[config.mk]
export PLATFORM = asap7
export DESIGN_NAME = mem_port_arbiter
export DESIGN_NICKNAME = d
export VERILOG_FILES = /design/src/rtl/arb_pkg.sv /design/src/rtl/arb_starve_counter.sv /design/src/rtl/mem_port_arbiter.sv
export SDC_FILE = /design/constraint.sdc
export NUM_CORES = 1
export LEC_CHECK = 0
export BUFFER_PORTS_ARGS = -buffer_cell BUFx2_ASAP7_75t_R
export CAP_MARGIN = 5
export CORE_MARGIN = 1.2
export CORE_UTILIZATION = 41
export CORNER = BC
export CTS_CLUSTER_DIAMETER = 20
export DETAILED_ROUTE_END_ITERATION = 10
export HOLD_SLACK_MARGIN = 5.0
export PLACE_DENSITY = 0.75
export SETUP_SLACK_MARGIN = 30.0
export SKIP_CTS_REPAIR_TIMING = 1
export SYNTH_ARGS = -nofsm -noshare
export SYNTH_HDL_FRONTEND = slang
export SYNTH_HIERARCHICAL = 1
export SYNTH_MINIMUM_KEEP_SIZE = 0
export SYNTH_SLANG_ARGS = --single-unit
[constraint.sdc]
# times in ps, capacitances in fF
create_clock -name clk -period 290 [get_ports clk]
set_input_delay 58 -clock clk [delete_from_list [all_inputs] [get_ports clk]]
set_output_delay 58 -clock clk [all_outputs]
set_load 5 [all_outputs]
[src/rtl/arb_pkg.sv]
// Shared types for the memory port arbiter: arbitration state, read-owner tags
// and the width used by the wait/burst counters.
package arb_pkg;

  typedef enum logic {
    ARB      = 1'b0,
    IO_BURST = 1'b1
  } arb_state_e;

  typedef enum logic [1:0] {
    OWN_NONE = 2'd0,
    OWN_CPU  = 2'd1,
    OWN_IO   = 2'd2
  } owner_e;

  // Wide enough for MAX_WAIT and BURST_MAX up to 15.
  localparam int CNT_W = 4;

  // Who gets the read data that comes back next cycle.
  function automatic owner_e read_owner(input logic cpu_win, input logic cpu_we,
                                        input logic io_win, input logic io_we);
    if (cpu_win && !cpu_we) return OWN_CPU;
    if (io_win && !io_we) return OWN_IO;
    return OWN_NONE;
  endfunction

endpackage

[src/rtl/arb_starve_counter.sv]
// Counts consecutive cycles the IO requester was denied; saturates at MAX_WAIT
// and flags starvation so the arbiter can force an IO win.
module arb_starve_counter
  import arb_pkg::*;
#(
  parameter int MAX_WAIT = 4
) (
  input  logic clk,
  input  logic reset,
  input  logic io_req,
  input  logic io_gnt,
  output logic starved
);

  localparam logic [CNT_W-1:0] WAIT_LIM = CNT_W'(MAX_WAIT);

  logic [CNT_W-1:0] wait_cnt;

  assign starved = (wait_cnt == WAIT_LIM);

  always_ff @(posedge clk or negedge reset) begin
    if (!reset) begin
      wait_cnt <= '0;
    end else if (io_gnt) begin
      wait_cnt <= '0;
    end else if (io_req && !starved) begin
      wait_cnt <= wait_cnt + CNT_W'(1);
    end
  end

endmodule

[src/rtl/mem_port_arbiter.sv]
// Shares the single Memory port A between the CPU FSM and the IO requester:
// CPU priority, anti-starvation for IO, bounded IO burst lock, 1-cycle read return.
module mem_port_arbiter
  import arb_pkg::*;
#(
  parameter int ADDR_WIDTH = 16,
  parameter int DATA_WIDTH = 16,
  parameter int MAX_WAIT   = 4,
  parameter int BURST_MAX  = 8
) (
  input  logic                  clk,
  input  logic                  reset,
  input  logic                  cpu_req,
  input  logic                  cpu_we,
  input  logic [ADDR_WIDTH-1:0] cpu_addr,
  input  logic [DATA_WIDTH-1:0] cpu_wdata,
  output logic                  cpu_gnt,
  output logic                  cpu_rvalid,
  output logic [DATA_WIDTH-1:0] cpu_rdata,
  input  logic                  io_req,
  input  logic                  io_we,
  input  logic                  io_lock,
  input  logic [ADDR_WIDTH-1:0] io_addr,
  input  logic [DATA_WIDTH-1:0] io_wdata,
  output logic                  io_gnt,
  output logic                  io_rvalid,
  output logic [DATA_WIDTH-1:0] io_rdata,
  output logic                  mem_we,
  output logic [ADDR_WIDTH-1:0] mem_addr,
  output logic [DATA_WIDTH-1:0] mem_wdata,
  input  logic [DATA_WIDTH-1:0] mem_rdata
);

  localparam logic [CNT_W-1:0] BURST_LIM = CNT_W'(BURST_MAX);

  arb_state_e            state_p1, state_nxt;
  logic [CNT_W-1:0]      burst_cnt_p1, burst_cnt_nxt;
  owner_e                owner_p1;
  logic                  starved;
  logic                  burst_cont, burst_done;
  logic                  cpu_win, io_win;
  logic [ADDR_WIDTH-1:0] mem_addr_p1;
  logic [DATA_WIDTH-1:0] mem_wdata_p1;
  logic [DATA_WIDTH-1:0] cpu_rdata_p1, io_rdata_p1;

  arb_starve_counter #(
    .MAX_WAIT (MAX_WAIT)
  ) u_starve (
    .clk     (clk),
    .reset   (reset),
    .io_req  (io_req),
    .io_gnt  (io_gnt),
    .starved (starved)
  );

  assign cpu_gnt = cpu_win;
  assign io_gnt  = io_win;

  // Stage p0: grant decision, burst FSM next state and memory command mux.
  always_comb begin
    burst_done = (state_p1 == IO_BURST) && (burst_cnt_p1 == BURST_LIM);
    burst_cont = (state_p1 == IO_BURST) && io_req && io_lock && (burst_cnt_p1 < BURST_LIM);

    io_win  = 1'b0;
    cpu_win = 1'b0;
    if (reset) begin
      if (burst_cont) begin
        io_win = 1'b1;
      end else begin
        // A burst that ran to its limit hands the next slot to the CPU.
        io_win  = io_req && (!cpu_req || (starved && !burst_done));
        cpu_win = cpu_req && !io_win;
      end
    end

    state_nxt     = ARB;
    burst_cnt_nxt = '0;
    if (burst_cont) begin
      state_nxt     = IO_BURST;
      burst_cnt_nxt = burst_cnt_p1 + CNT_W'(1);
    end else if (io_win && io_lock) begin
      state_nxt     = IO_BURST;
      burst_cnt_nxt = CNT_W'(1);
    end

    mem_we    = 1'b0;
    mem_addr  = mem_addr_p1;
    mem_wdata = mem_wdata_p1;
    if (cpu_win) begin
      mem_we    = cpu_we;
      mem_addr  = cpu_addr;
      mem_wdata = cpu_wdata;
    end else if (io_win) begin
      mem_we    = io_we;
      mem_addr  = io_addr;
      mem_wdata = io_wdata;
    end
  end

  // Stage p1: arbitration state, read owner and last driven address/data.
  always_ff @(posedge clk or negedge reset) begin
    if (!reset) begin
      state_p1     <= ARB;
      burst_cnt_p1 <= '0;
      owner_p1     <= OWN_NONE;
      mem_addr_p1  <= '0;
      mem_wdata_p1 <= '0;
    end else begin
      state_p1     <= state_nxt;
      burst_cnt_p1 <= burst_cnt_nxt;
      owner_p1     <= read_owner(cpu_win, cpu_we, io_win, io_we);
      if (cpu_win || io_win) begin
        mem_addr_p1  <= mem_addr;
        mem_wdata_p1 <= mem_wdata;
      end
    end
  end

  assign cpu_rvalid = (owner_p1 == OWN_CPU);
  assign io_rvalid  = (owner_p1 == OWN_IO);

  // Each side keeps its last returned word so the shared bus never leaks across.
  always_ff @(posedge clk) begin
    if (cpu_rvalid) cpu_rdata_p1 <= mem_rdata;
    if (io_rvalid) io_rdata_p1 <= mem_rdata;
  end

  assign cpu_rdata = cpu_rvalid ? mem_rdata : cpu_rdata_p1;
  assign io_rdata  = io_rvalid ? mem_rdata : io_rdata_p1;

endmodule

# == Word-level counts from Yosys, hierarchy flattened ==
# Index checks and enable logic that the tools add are counted.
# totals
mem_bits_rw,0
mem_count,0
romBits,0
latch_bits,0
regBits,75
# classes
n_eq_ne,4
n_mul,0
div_mod_pow,0
magnitude_cmp,1
reduce_logical,20
shifts,0
addsub,2
mux,25
n_bitwise,0
# ops
cell,count
$mux W16,6
$mux W1,12
$mux W4,3
$logic_and A1 B1 Y1,11
$add A4 B1 Y4 const B,2
$mux W2,4
$logic_not A1 Y1,6
$eq A4 B3 Y1 const B,1
$eq A4 B4 Y1 const B,1
$lt A4 B4 Y1 const B,1
$eq A2 B1 Y1 const B,1
$eq A2 B2 Y1 const B,1
$logic_or A1 B1 Y1,2
$reduce_bool A2 Y1,1

# == Longest topological paths before layout ==
# Gate-level depths: netlist of run 1.
# depth
word_depth,15
mapped_depth,9

# == Cells and area by module ==
# Netlist of run 1, hierarchy kept.
# by_module_without_submodules
mod,n_inst,cells_per_inst,area_each_um2,seq_area_each_um2
mem_port_arbiter,1,294,48.041,24.115
arb_starve_counter,1,26,3.470,1.516

# == Worst setup path after synthesis of run 1 ==
# No wires, ideal clock.
# synth_path
path_type,reg-to-output
start,reg u_starve.wait_cnt[2]
end,out mem_addr[0]
stages_incl_launch_ff,9
t_required_ps,232.0
slack_ps,22.9
arrival_time_ps,209.1
path_cell_list,DFFASRHQNx1 INVx1 AND3x1 AND2x2 AND2x2 AOI211x1 BUFx3 BUFx2 AO222x2
# synth_between
elab_chain_len,9
word_cells_on_any_way,12
cone_classes,eq/ne (1); mux (6); reduce/logical (5)
# synth_lines
element,line_no,source
from (decl),arb_starve_counter.sv:17,logic [CNT_W-1:0] wait_cnt;
from (signal assigned),arb_starve_counter.sv:27,wait_cnt <= wait_cnt + CNT_W'(1);
$eq A4 B3 Y1 (*),arb_starve_counter.sv:19,assign starved = (wait_cnt == WAIT_LIM);
net starved,mem_port_arbiter.sv:39,logic starved;
$logic_and A1 B1 Y1 (*),mem_port_arbiter.sv:71,io_win = io_req && (!cpu_req || (starved && !burst_done));
$logic_or A1 B1 Y1 (*),mem_port_arbiter.sv:71,
$logic_and A1 B1 Y1 (*),mem_port_arbiter.sv:71,
$logic_not A1 Y1,mem_port_arbiter.sv:72,cpu_win = cpu_req && !io_win;
$logic_and A1 B1 Y1,mem_port_arbiter.sv:72,
$mux W1,mem_port_arbiter.sv:67,if (burst_cont) begin
$mux W1,mem_port_arbiter.sv:66,if (reset) begin
$mux W16 (*),mem_port_arbiter.sv:89,if (cpu_win) begin
to (decl),mem_port_arbiter.sv:29,"output logic [ADDR_WIDTH-1:0] mem_addr,"
# The timed path passes the listed nets; every way through them passes the cells marked *.

# == Final worst setup path of run 1 ==
# layout_path
start,reg u_starve.wait_cnt[2]
end,out mem_wdata[1]
# layout_between
elab_chain_len,9
word_cells_on_any_way,12
cone_classes,eq/ne (1); mux (6); reduce/logical (5)
# layout_lines
element,line_no,source
$eq A4 B3 Y1 (*),arb_starve_counter.sv:19,
net starved,mem_port_arbiter.sv:39,
$logic_and A1 B1 Y1 (*),mem_port_arbiter.sv:71,
$logic_or A1 B1 Y1 (*),mem_port_arbiter.sv:71,
$logic_and A1 B1 Y1 (*),mem_port_arbiter.sv:71,
$logic_not A1 Y1,mem_port_arbiter.sv:72,
$logic_and A1 B1 Y1,mem_port_arbiter.sv:72,
$mux W1,mem_port_arbiter.sv:67,
$mux W1,mem_port_arbiter.sv:66,
$mux W16 (*),mem_port_arbiter.sv:89,
to (decl),mem_port_arbiter.sv:30,"output logic [DATA_WIDTH-1:0] mem_wdata,"
# Marked as above.

==> out/results.tsv, run 1 <==
metric	value	unit
Final GP Congestion	0.5455	
Die Ht	13.61	um
diode count	0	
Crit Path Category	reg2out	
Gate power share	0.471	
Int Pwr	1.106	mW
grt total ovfl	0	
fraction of layout cells with a size suffix above 1	0.5825	
CTS tree	built	
clock root buffer	BUFx4	
1st-iter DRT viols	139	
Multi-input gate area	21.75	um^2
Setup Skew	3.685	ps
Post-Route Utilization	0.6074	
Layout Nets	609	
Final Hold Viols	0	
via count	4215	
max layer used	M5	
cell with the most instances after synthesis	AO222x2	
Num CTS Buffers	9	
Register Area	25.63	um^2
RSZ-0062 raised after global routing	true	
slew at the pin with the worst max-slew slack	98.74	ps
sequential share of the synthesized area	0.4976	
ranking of synthesized cells by area	DFFASRHQNx1 32%, AO222x2 22%, DFFHQNx1 18%	
Distinct cells, synth	26	
vias in the first global route	3981	
Max-slew headroom	0.6915	
class of the worst hold path	in2async	
worst-path maximum fanout	11	
Worst EP required	232	ps
Die X	13.61	um
total length of routed wires	1315	um
first-pass detailed-route iteration total	4	
Worst-Skew Late Latency	48	ps
period utilization	1.120	
final std cells w/o fill	607	
Clock Power Share	0.189	
Sink Count	75	
worst vdd ir	11.97	mV
failing checks	setup timing	
Final Max Tran Viols	0	
status	complete, but fails checks	
CP arrival	267	ps
overall routing resource usage	0.08146	
WL/cell	2.166	um
Commonest cells post-synth	64 x AO222x2, 47 x INVx1, 43 x DFFASRHQNx1, 36 x NAND2x1, 34 x OA21x2	
Initial Util	0.4288	
CP Launch Type	register	
total die area	185.2	um^2
YS warnings	33	
FP Rows	40	
pin count of the biggest net entering global routing	65	
WL M4	148	um
Tmin final	324.8	ps
worst setup margin	-34.82	ps
xor-xnor portion of the synthesized cell area	0.003114	
simple-gate portion of the synthesized area	0.1047	
Final HPWL DP	952.6	um
post-synthesis cell area	51.51	um^2
FMAX	3.079	GHz
CTS max path bufs	2	
Reg clk slew, reported paths	19	ps
vias per inst	6.944	
top_reg_cell synth	DFFASRHQNx1	
leakage power	38.15	nW
switch share	0.3507	
FF+latch count, synth	75	
Worst Setup End Kind	output pin	
post-synth top area share	0.3164	
ys async rst share	0.5733	
Pwr Density	23340	nW/um^2
core area	120.1	um^2
Flop pwr share	0.341	
synthesized-area fraction occupied by adder cells	0	
post-synthesis compound-gate area fraction	0.3114	
top cell type by total area after synthesis	DFFASRHQNx1	
Filler Cell Count	585	
largest family of logic cells by synthesized area	compound AO/OA/AOI/OAI gates	
Sw Pwr	597.4	uW
max cap viols	0	
DRT M2 WL	434	um
Residual DRC	0	
syn_area_per_cell	0.1610	um^2
Post-Syn Instances	320	
Layout area overhead	41.66	%
Max H-tree Level	3	
remaining antenna violation count	0	
final setup fails	34	
I/O pin count	156	
Port Buffers	155	
DR WL M3	620	um
first-pass GRT wire length	1900	um
Cells after DPL	582	
logic make-up (layout without fill, tap and decap cells):
logic type | after synthesis | in the layout
AO/OA/AOI/OAI | 108 | 108
XOR/XNOR | 1 | 1
buffers and inverters | 74 | 240
flip-flops | 75 | 75
other | 2 | 43
AND/OR/NAND/NOR | 60 | 60
power by group through the flow:
stage,Sequential (mW),Clock [mW],Combinational (mW)
3_5_place_dp,0.591,0,0.708
2_1_floorplan,0.586,0,0.528
5_1_grt,0.586,0.338,0.827
6_report,0.581,0.321,0.801
4_1_cts,0.580,0.325,0.710
3_3_place_gp,0.589,0,0.703
worst max-delay path, stage by stage (launching register included):
cell and delay [ps]:
DFFASRHQNx1 48, INVx2 11, AND3x1 21, AND2x2 17, AND2x2 15, AOI211x1 16, BUFx6f 22, BUFx12f 16
AO222x2 33, BUFx6f 15
layout by cell type, fill, tap and decap left out:
master,n
BUFx4f,1
NAND2x2,1
AO222x2,64
AND4x1,2
OR2x6,1
INVx3,3
BUFx24,2
XOR2x2,1
OR3x1,4
NOR2x1,1
BUFx6f,37
AO221x2,1
AOI211x1,1
AO21x1,1
BUFx2,121
AND3x1,5
DFFASRHQNx1,43
DFFHQNx1,32
INVx1,45
TIEHIx1,43
OR2x2,2
OAI21x1,4
AND2x2,6
INVx2,2
OA21x2,34
OA31x2,1
NAND2x1,35
AO22x1,1
OR4x1,1
AO22x2,1
BUFx10,1
BUFx12f,6
BUFx4,11
OR5x1,1
BUFx3,11
NOR3x1,1
metal layers:
layer  global-route usage  vias to the layer above
M1                      -                     1573
M4                0.04178                       95
M3                 0.1493                      307
M7                      0                        -
M2                 0.1596                     2240
M6                      0                        0
M5                0.05577                        0
stage by stage:
| step | setup slack (ps) | power [mW] | cell area [um^2] | hold WS [ps] | setup TNS (ps) |
|---|---|---|---|---|---|
| after floorplan | 27.19 | 1.114 | 53.52 | 41.10 | 0 |
| after global placement | 12.39 | 1.293 | 66.22 | 42.37 | 0 |
| after detailed placement | 10.16 | 1.300 | 66.22 | 42.52 | 0 |
| after CTS | -43.12 | 1.615 | 68.38 | 22.74 | -1358 |
| after global routing | -43.73 | 1.751 | 72.97 | 21.35 | -1383 |
| final | -34.82 | 1.703 | 72.97 | 24.14 | -1056 |
sequential cells by signal, indices dropped and copies added, names as in the netlist:
| signal | cells |
|---|---|
| cpu_rdata_p1 | 16 |
| io_rdata_p1 | 16 |
| mem_addr_p1 | 16 |
| mem_wdata_p1 | 16 |
| burst_cnt_p1 | 4 |
| u_starve/wait_cnt | 4 |
| owner_p1 | 2 |
| state_p1 | 1 |
cell type report:
| cell class | count | area share |
|---|---|---|
| Inverter | 47 | 0.02857 |
| Clock inverter | 3 | 0.002997 |
| Sequential cell | 75 | 0.3512 |
| Clock buffer | 13 | 0.02657 |
| Tap cell | 80 | 0.03197 |
| Timing Repair Buffer | 177 | 0.2348 |
| Multi-Input combinational cell | 169 | 0.2981 |
| Tie cell | 43 | 0.02577 |
path summary, 6_finish.rpt:
path / cells after the start / end / slack (ps) / from
setup / recovery: 9 / mem_wdata[1] / -35 / u_starve/wait_cnt[2]$_DFFE_PN0P_
hold / removal: 2 / u_starve/wait_cnt[3]$_DFFE_PN0P_ / 24 / reset
setup reg to reg: 10 / mem_addr_p1[8]$_DFFE_PN0P_ / 52 / u_starve/wait_cnt[2]$_DFFE_PN0P_
hold reg to reg: 2 / cpu_rdata_p1[9]$_DFF_P_ / 43 / cpu_rdata_p1[9]$_DFF_P_
max in group asynchronous: 2 / mem_wdata_p1[2]$_DFFE_PN0P_ / 231 / reset
min in group clk: 2 / state_p1$_DFF_PN0_ / 26 / io_lock
(Power assumes the default switching activity.)
==> run 2: changes to the inputs <==
PLACE_DENSITY = 0.69   (was 0.75)
==> out/results.tsv, run 2 (synthesis results as in run 1) <==
metric	value	unit	change
via count	4271		was 4215
status	complete, but fails checks		unchanged
Slowest-stage cell, CP	DFFASRHQNx1		unchanged
Pwr Density	23450	nW/um^2	was 23340 nW/um^2
Critical Path Max Stage Delay	47	ps	was 48 ps
max cap viols	0		unchanged
worst-path maximum fanout	9		was 11
CTS tree	built		unchanged
total length of routed wires	1339	um	was 1315 um
failing checks	setup timing		unchanged
CP Depth	9		unchanged
Crit Path Category	reg2out		unchanged
period utilization	1.111		was 1.120
Reg2Reg Setup Slack	56	ps	was 52 ps
I/O pin count	156		unchanged
Multi-input gate area	22.28	um^2	was 21.75 um^2
Residual DRC	0		unchanged
Initial Util	0.4288		unchanged
most frequent cells in the layout	118 x BUFx2, 64 x AO222x2, 45 x INVx1, 43 x DFFASRHQNx1, 43 x TIEHIx1		was 121 x BUFx2, 64 x AO222x2, 45 x INVx1, 43 x DFFASRHQNx1, 43 x TIEHIx1
Final HPWL DP	969.8	um	was 952.6 um
Register Area	25.63	um^2	unchanged
FP Rows	40		unchanged
FMAX	3.104	GHz	was 3.079 GHz
Setup Skew	3.154	ps	was 3.685 ps
Worst EP required	232	ps	about the same
pin count of the biggest net entering global routing	41		was 65
Sink Count	75		unchanged
RSZ-0062 raised after global routing	true		unchanged
first-pass detailed-route iteration total	4		unchanged
slew at the pin with the worst max-slew slack	91.27	ps	was 98.74 ps
clock root buffer	BUFx4		unchanged
WHS	7.861	ps	was 24.14 ps
commonest non-fill, non-tap cell in the layout	BUFx2		unchanged
Cells after DPL	582		unchanged
Worst Setup End Kind	output pin		unchanged
Final Hold Viols	0		unchanged
Tmin final	322.1	ps	was 324.8 ps
Pwr Total	1.703	mW	about the same
Post-Route Utilization	0.6045		was 0.6074
diode count	0		unchanged
reg-to-reg endpoint	mem_wdata_p1[15]$_DFFE_PN0P_		was mem_addr_p1[8]$_DFFE_PN0P_
Max-slew headroom	0.7148		was 0.6915
final std cells w/o fill	608		was 607
Die X	13.61	um	unchanged
worst setup margin	-32.12	ps	was -34.82 ps
WL/cell	2.202	um	was 2.166 um
Port Buffers	155		unchanged
leakage power	37.75	nW	was 38.15 nW
remaining antenna violation count	0		unchanged
CTS max path bufs	2		unchanged
vias in the first global route	4037		was 3981
1st-iter DRT viols	163		was 139
grt total ovfl	0		unchanged
Final Max Tran Viols	0		unchanged
Layout Nets	610		was 609
Reg clk slew, reported paths	17	ps	was 19 ps
core area	120.1	um^2	unchanged
Worst Path Buf+Inv	4		unchanged
vias per inst	7.025		was 6.944
Final GP Congestion	0.5420		was 0.5455
Worst R2R Start	u_starve/wait_cnt[2]$_DFFE_PN0P_		unchanged
total die area	185.2	um^2	unchanged
overall routing resource usage	0.08303		was 0.08146
CP Launch Type	register		unchanged
final setup fails	34		unchanged
first-pass GRT wire length	1953	um	was 1900 um
pre-CTS setup slack	10.01	ps	was 10.16 ps
crit path cell chain	INVx2 -> AND3x1 -> AND2x2 -> AND2x2 -> AOI211x1 -> BUFx6f -> BUFx6f -> AO222x2 -> BUFx3		was INVx2 -> AND3x1 -> AND2x2 -> AND2x2 -> AOI211x1 -> BUFx6f -> BUFx12f -> AO222x2 -> BUFx6f
Layout area overhead	40.99	%	was 41.66%
Crit path max-delay family	buffers and inverters		unchanged
Worst-Skew Late Latency	47	ps	was 48 ps
fraction of layout cells with a size suffix above 1	0.6004		was 0.5825
Filler Cell Count	593		was 585
worst vdd ir	12.26	mV	was 11.97 mV
Die Ht	13.61	um	unchanged
Max H-tree Level	3		unchanged
class of the worst hold path	in2async		unchanged
Worst Reg-to-Reg Cells	8		was 10
Num CTS Buffers	9		unchanged
CP arrival	264	ps	was 267 ps
run 2: changes by cell type in the layout (fill, tap and decap cells not counted), sizes merged:
cell | before | now
BUF | 190 | 192
INV | 50 | 49
run 2: area by class of cell:
class                           count  area share
Timing Repair Buffer              178      0.2226
Tap cell                           80     0.03212
Sequential cell                    75      0.3529
Clock buffer                       14     0.02891
Multi-Input combinational cell    169      0.3068
Clock inverter                      2    0.002008
Tie cell                           43     0.02590
Inverter                           47     0.02871
run 2: worst reg2reg max path, delay by kind of cell (launching register included):
kind / cells / stage delay [ps]
DFF: 1 / 47
and+or+nand+nor: 3 / 57
AOI/OAI and AO/OA: 2 / 56
buffers and inverters: 3 / 62
run 2: worst max-delay path by stage:
stage	start	end	slack, ps
2_1_floorplan	u_starve/wait_cnt[2]$_DFFE_PN0P_	mem_addr[0]	27
3_3_place_gp	u_starve/wait_cnt[2]$_DFFE_PN0P_	mem_addr[0]	14
3_5_place_dp	u_starve/wait_cnt[2]$_DFFE_PN0P_	mem_addr[13]	10
4_1_cts	u_starve/wait_cnt[2]$_DFFE_PN0P_	mem_addr[13]	-44
5_1_grt	u_starve/wait_cnt[2]$_DFFE_PN0P_	mem_addr[14]	-39
6_report	u_starve/wait_cnt[2]$_DFFE_PN0P_	mem_addr[14]	-32
run 2: power by group:
group / total, mW / internal (mW) / switching [mW] / leakage (nW)
Clock: 0.330 / 0.190 / 0.140 / 1.91
Sequential: 0.586 / 0.528 / 0.0580 / 9.49
Combinational: 0.786 / 0.386 / 0.400 / 26.3
Total: 1.70 / 1.10 / 0.599 / 37.8
run 2: per-stage QoR:
| step | area [um^2] | TNS, ps |
|---|---|---|
| finish | 72.62 | -969.3 |
| global route | 72.62 | -1222 |
| CTS | 68.41 | -1348 |
| detailed placement | 66.16 | 0 |
| global placement | 66.16 | 0 |
| floorplan | 53.52 | 0 |
run 2: per-layer routing:
metal,part of all wire,vias up,routed length [um],GRT usage
M1,-,1575,-,-
M2,0.35,2268,472,0.1841
M3,0.44,332,589,0.1446
M4,0.12,96,166,0.03612
M5,0.083,0,111,0.04970
M6,0,0,0,0
M7,0,-,0,0
==> run 3: changes to the inputs <==
BUFFER_PORTS_ARGS = -buffer_cell BUFx4_ASAP7_75t_R   (was -buffer_cell BUFx2_ASAP7_75t_R)
SKIP_LAST_GASP = 1   (was default)
==> out/results.tsv, run 3 (synthesis results as in run 1) <==
metric	value	unit	change
status	complete, but fails checks		unchanged
failing checks	setup timing		unchanged
WL/cell	2.162	um	was 2.202 um
max layer used	M5		unchanged
Worst-Skew Late Latency	46	ps	was 47 ps
diode count	0		unchanged
first-pass detailed-route iteration total	4		unchanged
Residual DRC	0		unchanged
Sink Count	75		unchanged
CTS max path bufs	2		unchanged
first-pass GRT wire length	1932	um	was 1953 um
RSZ-0062 raised after global routing	true		unchanged
Final Max Tran Viols	0		unchanged
Cells after DPL	583		was 582
Num CTS Buffers	9		unchanged
Max H-tree Level	3		unchanged
Worst EP required	232	ps	about the same
final setup fails	33		was 34
via count	4267		was 4271
Port Buffers	155		unchanged
WL M4	169	um	was 166 um
total negative slack	-1006	ps	was -969.3 ps
Reg clk slew, reported paths	18	ps	was 17 ps
Layout Nets	608		was 610
total die area	185.2	um^2	unchanged
pin count of the biggest net entering global routing	39		was 41
total length of routed wires	1310	um	was 1339 um
max cap viols	0		unchanged
worst-path maximum fanout	14		was 9
FP Rows	40		unchanged
CP Launch Type	register		unchanged
Die X	13.61	um	unchanged
WHS	9.727	ps	was 7.861 ps
DR WL M3	572	um	was 589 um
Pwr Density	22310	nW/um^2	was 23450 nW/um^2
CTS tree	built		unchanged
Final HPWL DP	972.7	um	was 969.8 um
Tmin final	323.3	ps	was 322.1 ps
Max-slew headroom	0.7671		was 0.7148
final std cells w/o fill	606		was 608
leakage power	40.03	nW	was 37.75 nW
vias in the first global route	3930		was 4037
Final GP Congestion	0.5503		was 0.5420
Setup Skew	3.006	ps	was 3.154 ps
Crit Path Category	reg2out		unchanged
commonest non-fill, non-tap cell in the layout	BUFx4		was BUFx2
Final Hold Viols	0		unchanged
Filler Cell Count	611		was 593
CP arrival	265	ps	was 264 ps
period utilization	1.115		was 1.111
Pwr Total	1.664	mW	was 1.703 mW
clock root buffer	BUFx4		unchanged
core area	120.1	um^2	unchanged
DRT M2 WL	460	um	was 472 um
Die Ht	13.61	um	unchanged
worst vdd ir	16.34	mV	was 12.26 mV
grt total ovfl	0		unchanged
1st-iter DRT viols	125		was 163
slew at the pin with the worst max-slew slack	74.54	ps	was 91.27 ps
FMAX	3.093	GHz	was 3.104 GHz
remaining antenna violation count	0		unchanged
worst setup margin	-33.30	ps	was -32.12 ps
Initial Util	0.4288		unchanged
most frequent cells in the layout	142 x BUFx4, 64 x AO222x2, 47 x INVx1, 43 x DFFASRHQNx1, 43 x TIEHIx1		was 118 x BUFx2, 64 x AO222x2, 45 x INVx1, 43 x DFFASRHQNx1, 43 x TIEHIx1
vias per inst	7.041		was 7.025
fraction of layout cells with a size suffix above 1	0.5760		was 0.6004
Layout area overhead	44.83	%	was 40.99%
Reg2Reg Setup Slack	66	ps	was 56 ps
Worst Setup End Kind	output pin		unchanged
overall routing resource usage	0.08212		was 0.08303
class of the worst hold path	in2async		unchanged
I/O pin count	156		unchanged
[run 3: changes by cell type in the layout (fill, tap and decap cells not counted), sizes merged]
cell / before / now
BUF: 192 / 189
OR2: 3 / 4
[run 3: cell type report]
cell class | instances | area, um^2 | share of cell area
Timing Repair Buffer | 175 | 19.32 | 0.2589
Tie cell | 43 | 1.881 | 0.02521
Clock buffer | 14 | 1.443 | 0.01935
Tap cell | 80 | 2.333 | 0.03127
Clock inverter | 2 | 0.1312 | 0.001759
Sequential cell | 75 | 25.63 | 0.3436
Multi-Input combinational cell | 170 | 21.81 | 0.2924
Inverter | 47 | 2.056 | 0.02756
[run 3: worst paths after layout]
path | start | end | depth (start not counted)
worst max-delay path | u_starve/wait_cnt[2]$_DFFE_PN0P_ | mem_wdata[1] | 9
worst min-delay path | reset | u_starve/wait_cnt[0]$_DFFE_PN0P_ | 1
worst max register to register | u_starve/wait_cnt[2]$_DFFE_PN0P_ | mem_addr_p1[14]$_DFFE_PN0P_ | 9
worst min register to register | io_rdata_p1[5]$_DFF_P_ | io_rdata_p1[5]$_DFF_P_ | 2
max in group asynchronous | reset | mem_wdata_p1[3]$_DFFE_PN0P_ | 2
min in group clk | io_lock | state_p1$_DFF_PN0_ | 2
[run 3: per-layer routing]
layer,vias up,GRT usage
M1,1572,-
M2,2241,0.1752
M3,355,0.1411
M4,99,0.04134
M5,0,0.05374
M6,0,0
M7,-,0
[run 3: stage by stage]
| stage | util | worst slack, ps | cell area [um^2] |
|---|---|---|---|
| global placement | 0.5905 | 11.57 | 70.95 |
| detailed placement | 0.5905 | 9.637 | 70.95 |
| global route | 0.6210 | -42.54 | 74.61 |
| CTS | 0.6036 | -43.51 | 72.52 |
| finish | 0.6210 | -33.30 | 74.61 |
| floorplan | - | 27.19 | 53.52 |
[run 3: worst max-delay path: stages (launching register included)]
cell         delay, ps
DFFASRHQNx1         43
INVx1               13
AND3x1              21
AND2x2              17
AND2x2              15
AOI211x1            16
BUFx6f              19
BUFx6f              16
AO222x2             31
BUFx4               22
[run 3: power by group]
group / switching, mW / internal [mW]
combinational: 0.401 / 0.440
clock: 0.133 / 0.116
sequential: 0.0456 / 0.529
total: 0.580 / 1.08
